<file path="src/rtl/pe_seq_pkg.sv">
// Shared types and precision encodings for the PE dot-product sequencer.
package pe_seq_pkg;

  typedef enum logic [2:0] {
    StIdle,
    StClear,
    StStream,
    StDrain,
    StCapture,
    StDone
  } seq_state_e;

  localparam logic [2:0] PREC_1B      = 3'b000;
  localparam logic [2:0] PREC_2B      = 3'b001;
  localparam logic [2:0] PREC_4B      = 3'b010;
  localparam logic [2:0] PREC_8B      = 3'b011;
  localparam logic [2:0] PREC_DEFAULT = PREC_1B;

  // Encodings 1xx are not supported by the PE and fall back to the default.
  function automatic logic [2:0] coerce_prec(input logic [2:0] prec);
    return prec[2] ? PREC_DEFAULT : prec;
  endfunction

endpackage

</file>
<file path="src/rtl/pe_seq_stats.sv">
// Free-running beat and zero-skip counters; only built when PE_SEQ_STATS_EN is defined.
module pe_seq_stats (
  input  logic        clk,
  input  logic        reset_n,
  input  logic        beat,
  input  logic        skip,
  output logic [31:0] stat_beats,
  output logic [31:0] stat_skipped
);

  logic [31:0] beats_q, skipped_q;

  always_ff @(posedge clk) begin
    if (!reset_n) begin
      beats_q   <= '0;
      skipped_q <= '0;
    end else begin
      if (beat) beats_q <= beats_q + 32'd1;
      if (skip) skipped_q <= skipped_q + 32'd1;
    end
  end

  assign stat_beats   = beats_q;
  assign stat_skipped = skipped_q;

endmodule

</file>
<file path="src/rtl/pe_dot_sequencer.sv">
// Job controller driving one adaptive_pe through a full dot product.
// Optional statistics counters are enabled by defining PE_SEQ_STATS_EN.
module pe_dot_sequencer
  import pe_seq_pkg::*;
#(
  parameter int unsigned MAX_WIDTH     = 64,
  parameter int unsigned MAX_ACC_WIDTH = 20,
  parameter int unsigned LEN_WIDTH     = 16
) (
  input  logic                     clk,
  input  logic                     reset_n,
  input  logic                     cmd_valid,
  output logic                     cmd_ready,
  input  logic [2:0]               cmd_precision,
  input  logic [LEN_WIDTH-1:0]     cmd_len,
  input  logic                     op_valid,
  output logic                     op_ready,
  input  logic [MAX_WIDTH-1:0]     op_weight,
  input  logic [MAX_WIDTH-1:0]     op_activation,
  input  logic [MAX_WIDTH-1:0]     op_mask,
  output logic                     res_valid,
  input  logic                     res_ready,
  output logic [MAX_ACC_WIDTH-1:0] res_sum,
  output logic                     res_prec_err,
  output logic                     pe_ce,
  output logic                     pe_accumulate,
  output logic [2:0]               pe_precision_mode,
  output logic [MAX_WIDTH-1:0]     pe_weight,
  output logic [MAX_WIDTH-1:0]     pe_activation,
  output logic [MAX_WIDTH-1:0]     pe_mask,
  input  logic [MAX_ACC_WIDTH-1:0] pe_sum,
  input  logic                     pe_skipped,
  output logic                     busy,
  output logic [31:0]              stat_beats,
  output logic [31:0]              stat_skipped
);

  seq_state_e               state_q;
  logic [LEN_WIDTH-1:0]     remaining_q;
  logic                     cmd_ready_q, prec_err_q;
  logic [2:0]               precision_q;
  logic                     pe_ce_q, pe_accumulate_q;
  logic [MAX_WIDTH-1:0]     pe_weight_q, pe_activation_q, pe_mask_q;
  logic [MAX_ACC_WIDTH-1:0] res_sum_q;
  logic                     res_prec_err_q;
  logic                     cmd_fire, beat, skip_event;

  assign cmd_fire   = cmd_valid && cmd_ready_q && (state_q == StIdle);
  assign op_ready   = (state_q == StStream) && (remaining_q != '0);
  assign beat       = op_valid && op_ready;
  // Accumulating edges only, so the CLEAR edge is never counted as a skip.
  assign skip_event = pe_ce_q && pe_accumulate_q && pe_skipped;

  always_ff @(posedge clk) begin
    if (!reset_n) begin
      state_q         <= StIdle;
      remaining_q     <= '0;
      cmd_ready_q     <= 1'b0;
      prec_err_q      <= 1'b0;
      precision_q     <= PREC_DEFAULT;
      pe_ce_q         <= 1'b0;
      pe_accumulate_q <= 1'b0;
      pe_weight_q     <= '0;
      pe_activation_q <= '0;
      pe_mask_q       <= '0;
      res_sum_q       <= '0;
      res_prec_err_q  <= 1'b0;
    end else begin
      pe_ce_q         <= cmd_fire || beat;
      pe_accumulate_q <= beat;
      unique case (state_q)
        StIdle: begin
          cmd_ready_q <= !cmd_fire;
          if (cmd_fire) begin
            precision_q     <= coerce_prec(cmd_precision);
            prec_err_q      <= cmd_precision[2];
            remaining_q     <= cmd_len;
            // All-ones operands keep the PE zero-skip from masking the clear.
            pe_weight_q     <= '1;
            pe_activation_q <= '1;
            pe_mask_q       <= '1;
            state_q         <= StClear;
          end
        end
        StClear: state_q <= (remaining_q == '0) ? StCapture : StStream;
        StStream: begin
          if (beat) begin
            pe_weight_q     <= op_weight;
            pe_activation_q <= op_activation;
            pe_mask_q       <= op_mask;
            remaining_q     <= remaining_q - LEN_WIDTH'(1);
            if (remaining_q == LEN_WIDTH'(1)) state_q <= StDrain;
          end
        end
        StDrain: state_q <= StCapture;
        StCapture: begin
          res_sum_q      <= pe_sum;
          res_prec_err_q <= prec_err_q;
          state_q        <= StDone;
        end
        StDone: begin
          if (res_ready) begin
            state_q     <= StIdle;
            cmd_ready_q <= 1'b1;
          end
        end
        default: state_q <= StIdle;
      endcase
    end
  end

  assign cmd_ready         = cmd_ready_q;
  assign res_valid         = (state_q == StDone);
  assign busy              = (state_q != StIdle);
  assign res_sum           = res_sum_q;
  assign res_prec_err      = res_prec_err_q;
  assign pe_ce             = pe_ce_q;
  assign pe_accumulate     = pe_accumulate_q;
  assign pe_precision_mode = precision_q;
  assign pe_weight         = pe_weight_q;
  assign pe_activation     = pe_activation_q;
  assign pe_mask           = pe_mask_q;

`ifdef PE_SEQ_STATS_EN
  pe_seq_stats u_stats (
    .clk          (clk),
    .reset_n      (reset_n),
    .beat         (beat),
    .skip         (skip_event),
    .stat_beats   (stat_beats),
    .stat_skipped (stat_skipped)
  );
`else
  logic unused_skip;
  assign unused_skip  = skip_event;
  assign stat_beats   = '0;
  assign stat_skipped = '0;
`endif

endmodule

</file>
<file path="config.mk">
export PLATFORM = ihp-sg13g2
export DESIGN_NAME = pe_dot_sequencer
export DESIGN_NICKNAME = d
export VERILOG_FILES = /design/src/rtl/pe_seq_pkg.sv /design/src/rtl/pe_seq_stats.sv /design/src/rtl/pe_dot_sequencer.sv
export SDC_FILE = /design/constraint.sdc
export NUM_CORES = 1
export LEC_CHECK = 0
export BUFFER_PORTS_ARGS = -buffer_cell sg13g2_buf_2
export CELL_PAD_IN_SITES_DETAIL_PLACEMENT = 1
export CELL_PAD_IN_SITES_GLOBAL_PLACEMENT = 2
export CORE_MARGIN = 20
export CORE_UTILIZATION = 34
export DETAILED_ROUTE_END_ITERATION = 6
export PLACE_DENSITY = 0.86
export SYNTH_ARGS = -nofsm -noshare
export SYNTH_HDL_FRONTEND = slang
export SYNTH_SLANG_ARGS = --single-unit
</file>
<file path="constraint.sdc">
create_clock -name clk -period 2.56 [get_ports clk]
set_input_delay 0.384 -clock clk [delete_from_list [all_inputs] [get_ports clk]]
set_output_delay 0.384 -clock clk [all_outputs]
set_load 0.02 [all_outputs]
</file>
After elaboration in Yosys (flattened, before gate mapping)
Cells that the tools add are included.

Logic and storage cells: 58. Output and inout bits: 286. Register bits after elaboration: 239.

Add/subtract/negate cells: 1. Equal/unequal tests: 10. Muxes and demuxes: 19. Reduce and logical (&&, ||, !) cells: 16.

Operators by type and width (count): $pmux 64 s2 (3); $mux 64 (4); $mux 16 (2); $pmux 16 s2 (1); $pmux 3 s6 (1); $eq 16x1->1 const B (1); $logic_not 16->1 (1); $reduce_bool 16->1 (1); $sub 16x1->16 const B (1); $mux 3 (5); $eq 3x2->1 const B (2); $eq 3x3->1 const B (2); $logic_and 1x1->1 (4); $ne 2x1->1 const B (2); $ne 2x2->1 const B (2); $reduce_and 2->1 (2); $reduce_and 4->1 (1); $reduce_bool 2->1 (2); $eq 3x1->1 const B (1); $logic_not 3->1 (1); $reduce_and 3->1 (1); $reduce_bool 3->1 (1); $mux 2 (1); $pmux 1 s2 (1); other kinds (3) (3).

Longest topological paths before layout
Gate-level depths: netlist of the first run.

Word-level depth: 5. Mapped depth: 10. Depth with buffers taken out: 5.

Worst setup path before layout of the first run
Ideal clock, no wire load.

Kind: flip-flop to output port. From: register state_q[0]. To: output port op_ready. Data arrival time: 918 ps. Cell stages (with the launch flop): 7. Path slack: 1258 ps. Buffers on the path: 3. Path through: dfrbpq_1 > buf_2 > or2_1 > nor2_1 > buf_1 > buf_2 > and2_1.

Longest elaborated chain between the ends: 2.

Ends and longest elaborated chain: from (decl) (line pe_dot_sequencer.sv:38) `seq_state_e state_q;`; from (signal assigned) (line pe_dot_sequencer.sv:56) `state_q <= StIdle;`; from (signal assigned) (line pe_dot_sequencer.sv:82) `state_q <= StClear;`; from (signal assigned) (line pe_dot_sequencer.sv:85) `StClear: state_q <= (remaining_q == '0) ? StCapture : StStream;`; $eq 3x2->1 (line pe_dot_sequencer.sv:49) `assign op_ready = (state_q == StStream) && (remaining_q != '0);`; $logic_and 1x1->1 (line pe_dot_sequencer.sv:49); to (decl) (line pe_dot_sequencer.sv:17) `output logic op_ready,`.

Every way passes these cells.

Final worst setup path of the first run
From: register remaining_q[4]. To: register pe_weight_q[35], in the netlist pe_weight[35].

Longest elaborated chain between the ends: 5.

Ends and longest elaborated chain: from (decl) (line pe_dot_sequencer.sv:39) `logic [LEN_WIDTH-1:0] remaining_q;`; from (signal assigned) (line pe_dot_sequencer.sv:77) `remaining_q <= cmd_len;`; from (signal assigned) (line pe_dot_sequencer.sv:91) `remaining_q <= remaining_q - LEN_WIDTH'(1);`; $reduce_bool 16->1 (line pe_dot_sequencer.sv:49); $logic_and 1x1->1 (line pe_dot_sequencer.sv:49); $logic_and 1x1->1 (line pe_dot_sequencer.sv:50) `assign beat = op_valid && op_ready;`; $ne 2x2->1 (no source line); $reduce_and 3->1 (no source line); to (signal assigned) (line pe_dot_sequencer.sv:88) `pe_weight_q <= op_weight;`; to (decl) (line pe_dot_sequencer.sv:43) `logic [MAX_WIDTH-1:0] pe_weight_q, pe_activation_q, pe_mask_q;`.

Every way passes these cells. A chain may end at the register's enable or synchronous reset.

==> flow_metrics.tcl, run 1 <==
set metrics [dict create \
    status "completed" \
    place.gp.congestion 0.609 \
    post-route-drc-count 0 \
    n_antenna_cell 0 \
    die_area_sq_um 85700 \
    yosys_warnings 1 \
    synth-compound-area-share_pct 3.24 \
    rsz0062_at_grt "false" \
    p_switching_uw 4830 \
    dr.pass1.iters 4 \
    total_power_uw 16000 \
    cts_tree "done" \
    core_sq_um 63000 \
    htreeDepth 3 \
    routedWlPerCell_um 31.0 \
    via_count 10300 \
    drv_cap 0 \
    drv_fanout 0 \
    yosys.cell_types.count 31 \
    synthesis.area_sq_um 21700 \
    synthCells 1215 \
    hpwlAfterDp_mm 51.5 \
    comb_power_share_pct 32.4 \
    leakage_uw 2.11 \
    grt_max_degree 9 \
    nFillCells 4415 \
    via_per_inst 5.17 \
    fin_crit_ns 2.08 \
    max_slew_margin_pct 82.2 \
    r2r_start "remaining_q[4]" \
    drive_gt1_share_pct 33.0 \
    initial_core_util_pct 34.5 \
    critPathArrivalTime_ns 2.25 \
    antenna_left 0 \
    internal_power_uw 11200 \
    synth_mux_area_share_pct 0.585 \
    tightest_slew_ns 0.446 \
    finalHoldViolations 0 \
    grt_pass1_wl_mm 88.9 \
    period_share_pct 81.4 \
    endpoint_kind "register" \
    min_to "res_sum[15]" \
    p_clk_share_pct 20.1 \
    hold_path.class "primary input to register" \
    cts_buffers 39 \
    final_nets 2235 \
    synthSimpleGateAreaFrac_pct 32.7 \
    setup_ws_ns 0.477 \
    cpMostUsedCell "nor3_1" \
    holdPathStages 3 \
    fin_worst_skew_ns 0.0130 \
    worstRegToRegCells 7 \
    clk_pin_slew_worst_paths_ns 0.03 \
    post-place-ws_ns 0.417 \
    p_sw_share_pct 30.2 \
    antenna_found_initial 0 \
    synth_comb_area_leader "simple AND/OR/NAND/NOR gates" \
    synth_xor_area_share_pct 0 \
    ctsHoldBuffers 0 \
    drt_wl_total_mm 62.1 \
    start_kind "register" \
    seq_area_frac_synth_pct 53.7 \
    die_width_um 293 \
    syn_area_per_cell_sq_um 17.9 \
    ctsResizeCount 0 \
    path_class "register to register" \
    setup_viol 0 \
    power_density_nw_per_um2 554 \
    clockBufferDepth 3 \
    power_frac_seq_pct 47.5 \
    cts_setup_buffers 0 \
    path_max_fanout 8 \
    holdCritStartpoint "pe_sum[15]" \
    r2r_slack_ns 0.48 \
    ir_drop_mv 10.1 \
    grt_pass1_vias 11500 \
    timing.rr.end "pe_weight[35]" \
    synthToLayoutAreaGrowth_pct 33.0 \
    row_count 66 \
    cts.sinks 238 \
    crit_slowest_cell "nand4_1" \
    instances_no_fill 1999 \
    ys_seq_elements 238 \
    taps 0 \
    tns_ns 0 \
    slew_viol_final 0 \
    cp-startpoint "remaining_q[4]" \
    root_buffer "buf_8" \
    io_pins 523 \
    track_usage_pct 9.13 \
    die_h_um 293 \
    overflow 0 \
    required_ns 2.73 \
    crit_path_cell_trace "nor4_1 > nand4_1 > and2_1 > buf_2 > buf_1 > nor3_1 > nor3_1" \
    portBuffers 456 \
    cpPeakStageDelay_ns 0.48 \
    placedCellCount 1957 \
    fmax_mhz 480 \
    drtIter0Drc 386 \
    insertion_delay_ns 0.30 \
]
[cell usage in the layout, fill, tap and decap left out, types with 23 or more instances in the layout]
| cell type | synthesis | layout |
|---|---|---|
| tielo | 1 | 65 |
| nor3_2 | 144 | 144 |
| nor3_1 | 252 | 252 |
| buf_16 | 2 | 32 |
| buf_1 | 108 | 151 |
| nor2_1 | 210 | 210 |
| nand2b_1 | 23 | 23 |
| a21oi_1 | 45 | 45 |
| nand2_1 | 45 | 45 |
| buf_2 | 27 | 467 |
| tiehi | 1 | 238 |
| dfrbpq_1 | 238 | 238 |
[state kept, by name, summed over array words and instances, names as in the netlist]
register           flops
cmd_ready              1
state_q                3
pe_weight             64
pe_mask               64
res_sum               20
pe_precision_mode      2
remaining_q           16
pe_ce                  1
res_prec_err           1
pe_accumulate          1
prec_err_q             1
pe_activation         64
[power by group through the flow]
stage	logic, uW	registers, uW	clock network (uW)
after floorplan	2720	8240	0
after CTS	5210	7600	3270
after global placement	5090	7580	0
final	5190	7590	3220
after detailed placement	5200	7630	0
after global routing	5620	7690	3410
[cell usage after synthesis]
cell type  instances  area share [%]
a21o_1             7            0.41
a21oi_1           45             1.9
a21oi_2            1           0.067
a221oi_1           2            0.13
and2_1             5            0.21
buf_1            108             3.6
buf_16             2            0.42
buf_2             27             1.1
buf_4              4            0.27
buf_8             38             4.1
dfrbpq_1         238              54
inv_1              5            0.13
mux2_1             7            0.59
nand2_1           45             1.5
nand2b_1          23            0.96
nand3_1           10            0.42
nand3b_1           3            0.18
nand4_1            2            0.10
nor2_1           210             7.0
nor2b_1            4            0.17
nor3_1           252              11
nor3_2           144              11
nor4_1             4            0.20
nor4_2             2            0.20
o21ai_1           18            0.75
or2_1              3            0.13
or3_1              2            0.12
or4_1              1           0.067
or4_2              1           0.075
tiehi              1           0.033
tielo              1           0.033
[per-stage QoR]
stage	hold WS [ns]	area, sq um	util [%]
global placement	0.287	27200	43.2
CTS	0.220	28900	45.8
global route	0.220	28900	45.8
detailed placement	0.297	27200	43.2
finish	0.261	28900	45.8
floorplan	0.273	23900	-
[worst max-delay path: cells and delay by family (launching register included)]
family                 cells  cell delay, ns
and+or+nand+nor            5            1.32
DFF                        1            0.21
buffers and inverters      2            0.43
[metal layers]
metal	track usage, %	up-vias	wire length (um)	part of all wire, %
Metal5	0	-	83	0.13
Metal4	0	2	270	0.44
Metal3	15.2	51	28400	46
Metal2	21.9	4763	33300	54
Metal1	-	5514	-	-
[cell families after synthesis]
kind of cell,Yosys count
flip-flops,238
other,2
AND/OR/NAND/NOR,711
AO/OA/AOI/OAI,73
multiplexers,7
buffers and inverters,184
[how the worst max path moves through the flow]
stage | slack, ns | to | cells past startpoint
2_1_floorplan | 1.26 | op_ready | 6
3_3_place_gp | 0.46 | pe_weight[34] | 7
3_5_place_dp | 0.42 | pe_weight[26] | 7
4_1_cts | 0.40 | pe_weight[35] | 7
5_1_grt | 0.28 | pe_weight[32] | 7
6_report | 0.48 | pe_weight[35] | 7
[area by class of cell]
| type | count | area [sq um] | share of cell area (%) |
|---|---|---|---|
| Clock buffer | 41 | 1660 | 5.77 |
| Inverter | 5 | 27.2 | 0.0943 |
| Timing Repair Buffer | 620 | 5370 | 18.6 |
| Clock inverter | 1 | 7.26 | 0.0251 |
| Multi-Input combinational cell | 791 | 7930 | 27.5 |
| Tie cell | 303 | 2200 | 7.62 |
| Sequential cell | 238 | 11700 | 40.4 |
No activity file was read; power rests on OpenSTA's default activity.
==> run 2: changes to the inputs <==
- CORE_UTILIZATION: 34 -> 29
- PLACE_DENSITY: 0.86 -> 0.78
- clock period: 2.56 -> 1.91 ns (I/O delays scaled with it)
==> flow_metrics.tcl, run 2 (synthesis gave the netlist of run 1 again) <==
set metrics [dict create \
    place.gp.congestion 0.606 \
    crit_path_cell_trace "inv_1 > nor2_1 > buf_1 > and2_1 > buf_2" \
    grt_pass1_wl_mm 92.2 \
    cts_tree "done" \
    fmax_mhz 576 \
    grt_max_degree 9 \
    tightest_slew_ns 0.335 \
    crit_slowest_cell "nor2_1" \
    final_common_cell "buf_2" \
    ir_drop_mv 8.15 \
    dr_wl_metal4_um 714 \
    required_ns 1.62 \
    clk_pin_slew_worst_paths_ns 0.03 \
    max_slew_margin_pct 86.6 \
    crit_family "buffers and inverters" \
    hold_path.class "primary input to register" \
    die_area_sq_um 98300 \
    post-place-ws_ns -0.0561 \
    period_share_pct 90.8 \
    antenna_left 0 \
    drv_fanout 0 \
    critPathArrivalTime_ns 1.45 \
    final_core_util_pct 39.9 \
    final_nets 2259 \
    synthToLayoutAreaGrowth_pct 34.9 \
    antenna_found_initial 0 \
    via_per_inst 5.17 \
    cts.sinks 238 \
    via_count 10500 \
    endpoint_kind "primary output" \
    power_density_nw_per_um2 738 \
    insertion_delay_ns 0.31 \
    top_usage_layer "Metal2" \
    grt_use_metal3_pct 13.2 \
    tns_ns 0 \
    die_h_um 314 \
    die_width_um 314 \
    dr.pass1.iters 4 \
    portBuffers 456 \
    metal2_usage_pct 20.6 \
    grt_pass1_vias 11700 \
    cpPeakStageDelay_ns 0.31 \
    slew_viol_final 0 \
    metal2Wirelength_mm 35.2 \
    core_sq_um 73300 \
    routedWlPerCell_um 31.9 \
    leakage_uw 2.74 \
    initial_core_util_pct 29.6 \
    fin_crit_ns 1.73 \
    io_pins 523 \
    row_count 71 \
    finalHoldViolations 0 \
    clockBufferDepth 3 \
    drtIter0Drc 402 \
    drt_wl_total_mm 64.5 \
    metal3_wirelength_mm 28.5 \
    track_usage_pct 8.28 \
    status "completed" \
    crit_buf_inv 3 \
    drv_cap 0 \
    fin_worst_skew_ns 0.0111 \
    hpwlAfterDp_mm 53.8 \
    overflow 0 \
    drive_gt1_share_pct 34.9 \
    post-route-drc-count 0 \
    root_buffer "buf_8" \
    rsz0062_at_grt "false" \
    cts_buffers 39 \
    nFillCells 5225 \
    n_antenna_cell 0 \
    whs_ns 0.147 \
    setup_ws_ns 0.175 \
    path_class "register to primary output" \
    path_max_fanout 7 \
    ctsHoldBuffers 0 \
    final_cell_mix "buf_2, nor3_1, dfrbpq_1, tiehi, nor2_1" \
    setup_viol 0 \
    taps 0 \
    start_kind "register" \
    htreeDepth 3 \
    metal4_usage_pct 0.0390 \
]
==> run 2: cell count changes in the layout (fill, tap and decap cells not counted) <==
cell,previous run,this run
nor3_2,144,145
buf_4,1,9
buf_2,467,498
buf_1,151,129
buf_8,10,17
nor4_2,2,3
nor3_1,252,251
nor4_1,4,3
==> run 2: final cells by class <==
cell class	instances	area [sq um]	area share, %
Sequential cell	238	11700	39.8
Clock inverter	1	7.26	0.0248
Clock buffer	41	1660	5.68
Inverter	5	27.2	0.0930
Timing Repair Buffer	644	5770	19.7
Tie cell	303	2200	7.51
Multi-Input combinational cell	791	7950	27.1
==> run 2: worst reg2reg max path, stage by stage, from the launching register on <==
cell and delay (ns):
dfrbpq_1 0.20, nor4_1 0.25, nand4_1 0.16, buf_1 0.16, and2_1 0.18, buf_8 0.12, buf_2 0.13, buf_1 0.16
nor3_1 0.14, nor3_1 0.06
==> run 2: power by group <==
| group | total (uW) | internal, uW | switching, uW |
|---|---|---|---|
| registers | 10200 | 9380 | 800 |
| logic | 7110 | 2980 | 4130 |
| clock network | 4320 | 2780 | 1540 |
| total | 21600 | 15100 | 6480 |
==> run 2: timing repair <==
action | in CTS | in global routing
gates resized for setup | 1 | 1
pin swaps | 0 | 1
endpoints found under the setup margin | 1 | 37
setup buffers | 0 | 1
==> run 2: path summary, 6_finish.rpt <==
check | from | to | slack (ns) | cells past startpoint
hold reg to reg | pe_precision_mode[1] | pe_precision_mode[1] | 0.30 | 2
setup / recovery | state_q[1] | op_ready | 0.18 | 5
setup reg to reg | remaining_q[8] | pe_weight[47] | 0.21 | 9
hold / removal | pe_sum[6] | res_sum[6] | 0.15 | 3
==> run 2: metal layers <==
| metal | share of wire (%) | vias to the layer above |
|---|---|---|
| Metal2 | 55 | 4804 |
| Metal3 | 44 | 78 |
| Metal1 | - | 5569 |
| Metal5 | 0 | - |
| Metal4 | 1.1 | 0 |
==> run 2: stage by stage <==
stage | instance area, sq um | instances | power [uW]
final | 29300 | 2023 | 21600
after global routing | 29300 | 2023 | 22700
after CTS | 29300 | 2022 | 21800
after detailed placement | 27600 | 1980 | 17400
after global placement | 27600 | 1979 | 17200
after floorplan | 23900 | 1516 | 14700
==> run 3: changes to the inputs <==
--- a/config.mk
+++ b/config.mk
@@ -14,4 +14,6 @@
 export PLACE_DENSITY = 0.78
+export SETUP_SLACK_MARGIN = 0.5
 export SYNTH_ARGS = -nofsm -noshare
 export SYNTH_HDL_FRONTEND = slang
+export SYNTH_HIERARCHICAL = 1
 export SYNTH_SLANG_ARGS = --single-unit
--- a/constraint.sdc
+++ b/constraint.sdc
@@ -3,2 +3,2 @@
 set_output_delay 0.2865 -clock clk [all_outputs]
-set_load 0.02 [all_outputs]
+set_load 0.01 [all_outputs]
==> flow_metrics.tcl, run 3 <==
set metrics [dict create \
    status "completed" \
    metal3_wirelength_mm 28.6 \
    drive_gt1_share_pct 39.1 \
    drv_fanout 0 \
    dr.pass1.iters 4 \
    io_pins 523 \
    root_buffer "buf_8" \
    cpPeakStageDelay_ns 0.19 \
    via_count 10600 \
    cts_tree "done" \
    ys.flop_type "dfrbpq_1" \
    grt_pass1_vias 11800 \
    place.gp.congestion 0.606 \
    slew_viol_final 0 \
    holdPathStages 3 \
    synth.most_common_cell "nor3_1" \
    final_cell_mix "buf_2, tiehi, nor3_1" \
    core_sq_um 73300 \
    clk_pin_slew_worst_paths_ns 0.03 \
    synthToLayoutAreaGrowth_pct 39.8 \
    r2r_start "remaining_q[4]" \
    yosys_warnings 3 \
    synthSimpleGateAreaFrac_pct 32.7 \
    fin_area_sq_um 30300 \
    hold_path.class "primary input to register" \
    dr_wl_metal4_um 797 \
    crit_family "buffers and inverters" \
    fmax_mhz 660 \
    fin_crit_ns 1.52 \
    cpMostUsedCell "buf_1" \
    start_kind "register" \
    grt_max_degree 9 \
    overflow 0 \
    setup_viol 0 \
    synth_comb_area_leader "simple AND/OR/NAND/NOR gates" \
    synthTopCellsByArea "dfrbpq_1, nor3_2, nor3_1, nor2_1, buf_8" \
    crit_slowest_cell "dfrbpq_2" \
    synth_top_area_share_pct 53.7 \
    synth_xor_area_share_pct 0 \
    syn_area_per_cell_sq_um 17.9 \
    period_share_pct 79.3 \
    htreeDepth 3 \
    rsz0062_at_grt "true" \
    metal2Wirelength_mm 36.0 \
    synthCells 1215 \
    power_density_nw_per_um2 715 \
    die_h_um 314 \
    ctsHoldBuffers 0 \
    drv_cap 0 \
    min_to "res_sum[6]" \
    initial_core_util_pct 29.6 \
    routedWlPerCell_um 31.8 \
    final_core_util_pct 41.4 \
    endpoint_kind "register" \
    cts_buffers 39 \
    synth_mux_area_share_pct 0.585 \
    max_slew_margin_pct 89.3 \
    yosys.cell_types.count 31 \
    die_width_um 314 \
    drtIter0Drc 503 \
    leakage_uw 2.70 \
    via_per_inst 5.13 \
    r2r_slack_ns 0.39 \
    fin_worst_skew_ns 0.0143 \
    synthesis.area_sq_um 21700 \
    seq_area_frac_synth_pct 53.7 \
    die_area_sq_um 98300 \
    drt_wl_total_mm 65.4 \
    row_count 71 \
    whs_ns 0.153 \
    antenna_found_initial 0 \
    critPathArrivalTime_ns 1.71 \
    nFillCells 5148 \
    portBuffers 456 \
    clockBufferDepth 3 \
    path_max_fanout 4 \
    taps 0 \
    hpwlAfterDp_mm 53.6 \
    worstRegToRegCells 15 \
    post-route-drc-count 0 \
    synth-compound-area-share_pct 3.24 \
    synthTopCellsByCount "nor3_1, dfrbpq_1, nor2_1" \
    ir_drop_mv 11.7 \
    insertion_delay_ns 0.31 \
    antenna_left 0 \
    final_common_cell "buf_2" \
    path_class "register to register" \
    ys_seq_elements 238 \
    cts.sinks 238 \
    tightest_slew_ns 0.269 \
    postPlaceCellArea_sq_um 27600 \
    highest_layer "Metal4" \
    required_ns 2.11 \
    final_nets 2295 \
    holdCritStartpoint "pe_sum[6]" \
    track_usage_pct 8.40 \
    crit_path_cell_trace "nor4_2 > buf_1 > buf_1 > buf_1 > buf_1 > buf_1 > buf_1 > buf_1 > buf_2 > buf_2 > buf_2 > nand2_2 > o21ai_1 > a21o_1 > nand2_1" \
    n_antenna_cell 0 \
    grt_pass1_wl_mm 93.3 \
    timing.rr.end "remaining_q[10]" \
    crit_buf_inv 10 \
    synth_top_area_cell "dfrbpq_1" \
    finalHoldViolations 0 \
]
run 3: cell count changes in the layout (fill, tap and decap cells not counted), moves of 3 or more:
cell / before / now
nor2_1: 210 / 207
buf_2: 498 / 508
nand2_1: 45 / 42
nor3_2: 145 / 160
nand2_2: 0 / 3
nor3_1: 251 / 236
buf_4: 9 / 33
dfrbpq_1: 238 / 227
buf_1: 129 / 105
dfrbpq_2: 0 / 11
buf_8: 17 / 43
nor2_2: 0 / 3
run 3: metrics by stage:
stage                     power [uW]  setup TNS, ns  cells  setup WS, ns
after floorplan                14000              0   1516         0.613
final                          21700              0   2059         0.395
after detailed placement       16700        -0.0981   1979       -0.0461
after CTS                      21600              0   2050         0.441
after global routing           22800              0   2059         0.270
after global placement         16600         -0.828   1978       -0.0687
run 3: worst min-delay path: stages:
cell,delay (ns)
buf_2,0.06
nand2_1,0.03
a21oi_1,0.05
run 3: worst max path at each step:
stage                   start               to  depth (start not counted)  slack [ns]
3_3_place_gp        cmd_valid    pe_weight[54]                          8       -0.07
6_report       remaining_q[4]  remaining_q[10]                         15        0.39
3_5_place_dp        cmd_valid    pe_weight[55]                          8       -0.05
5_1_grt        remaining_q[7]  remaining_q[10]                         15        0.27
2_1_floorplan  remaining_q[0]  remaining_q[14]                          7        0.61
4_1_cts        remaining_q[5]  remaining_q[10]                         15        0.44
run 3: cell families (layout without fill, tap and decap cells):
kind of cell    count (synthesis)  after routing
buf+inv                       184            727
other cells                     2            303
compound gates                 73             73
flops                         238            238
simple gates                  711            711
mux                             7              7
run 3: cell type report:
class                   instances  area, sq um  share of cell area (%)
clock inverters                 1         7.26                  0.0239
clock buffers                  41         1660                    5.48
flip-flops and latches        238        11700                    38.5
inverters                       5         29.0                  0.0957
multi-input cells             791         8120                    26.7
tie cells                     303         2200                    7.25
repair buffers                680         6650                    21.9
run 3: per-layer routing:
layer,GRT usage [%],vias up
Metal1,-,5646
Metal2,20.9,4822
Metal3,13.5,94
Metal4,0,0
Metal5,0,-
run 3: power breakdown:
| group | total (uW) | switching, uW | internal, uW |
|---|---|---|---|
| sequential | 10200 | 801 | 9390 |
| clock | 4340 | 1560 | 2780 |
| combinational | 7170 | 3700 | 3470 |
| total | 21700 | 6060 | 15600 |
run 3: what timing repair did:
item	4_1_cts	5_1_grt
setup buffers	29	9
pin swaps	15	4
resized for setup	113	50
endpoints found under the setup margin	214	198
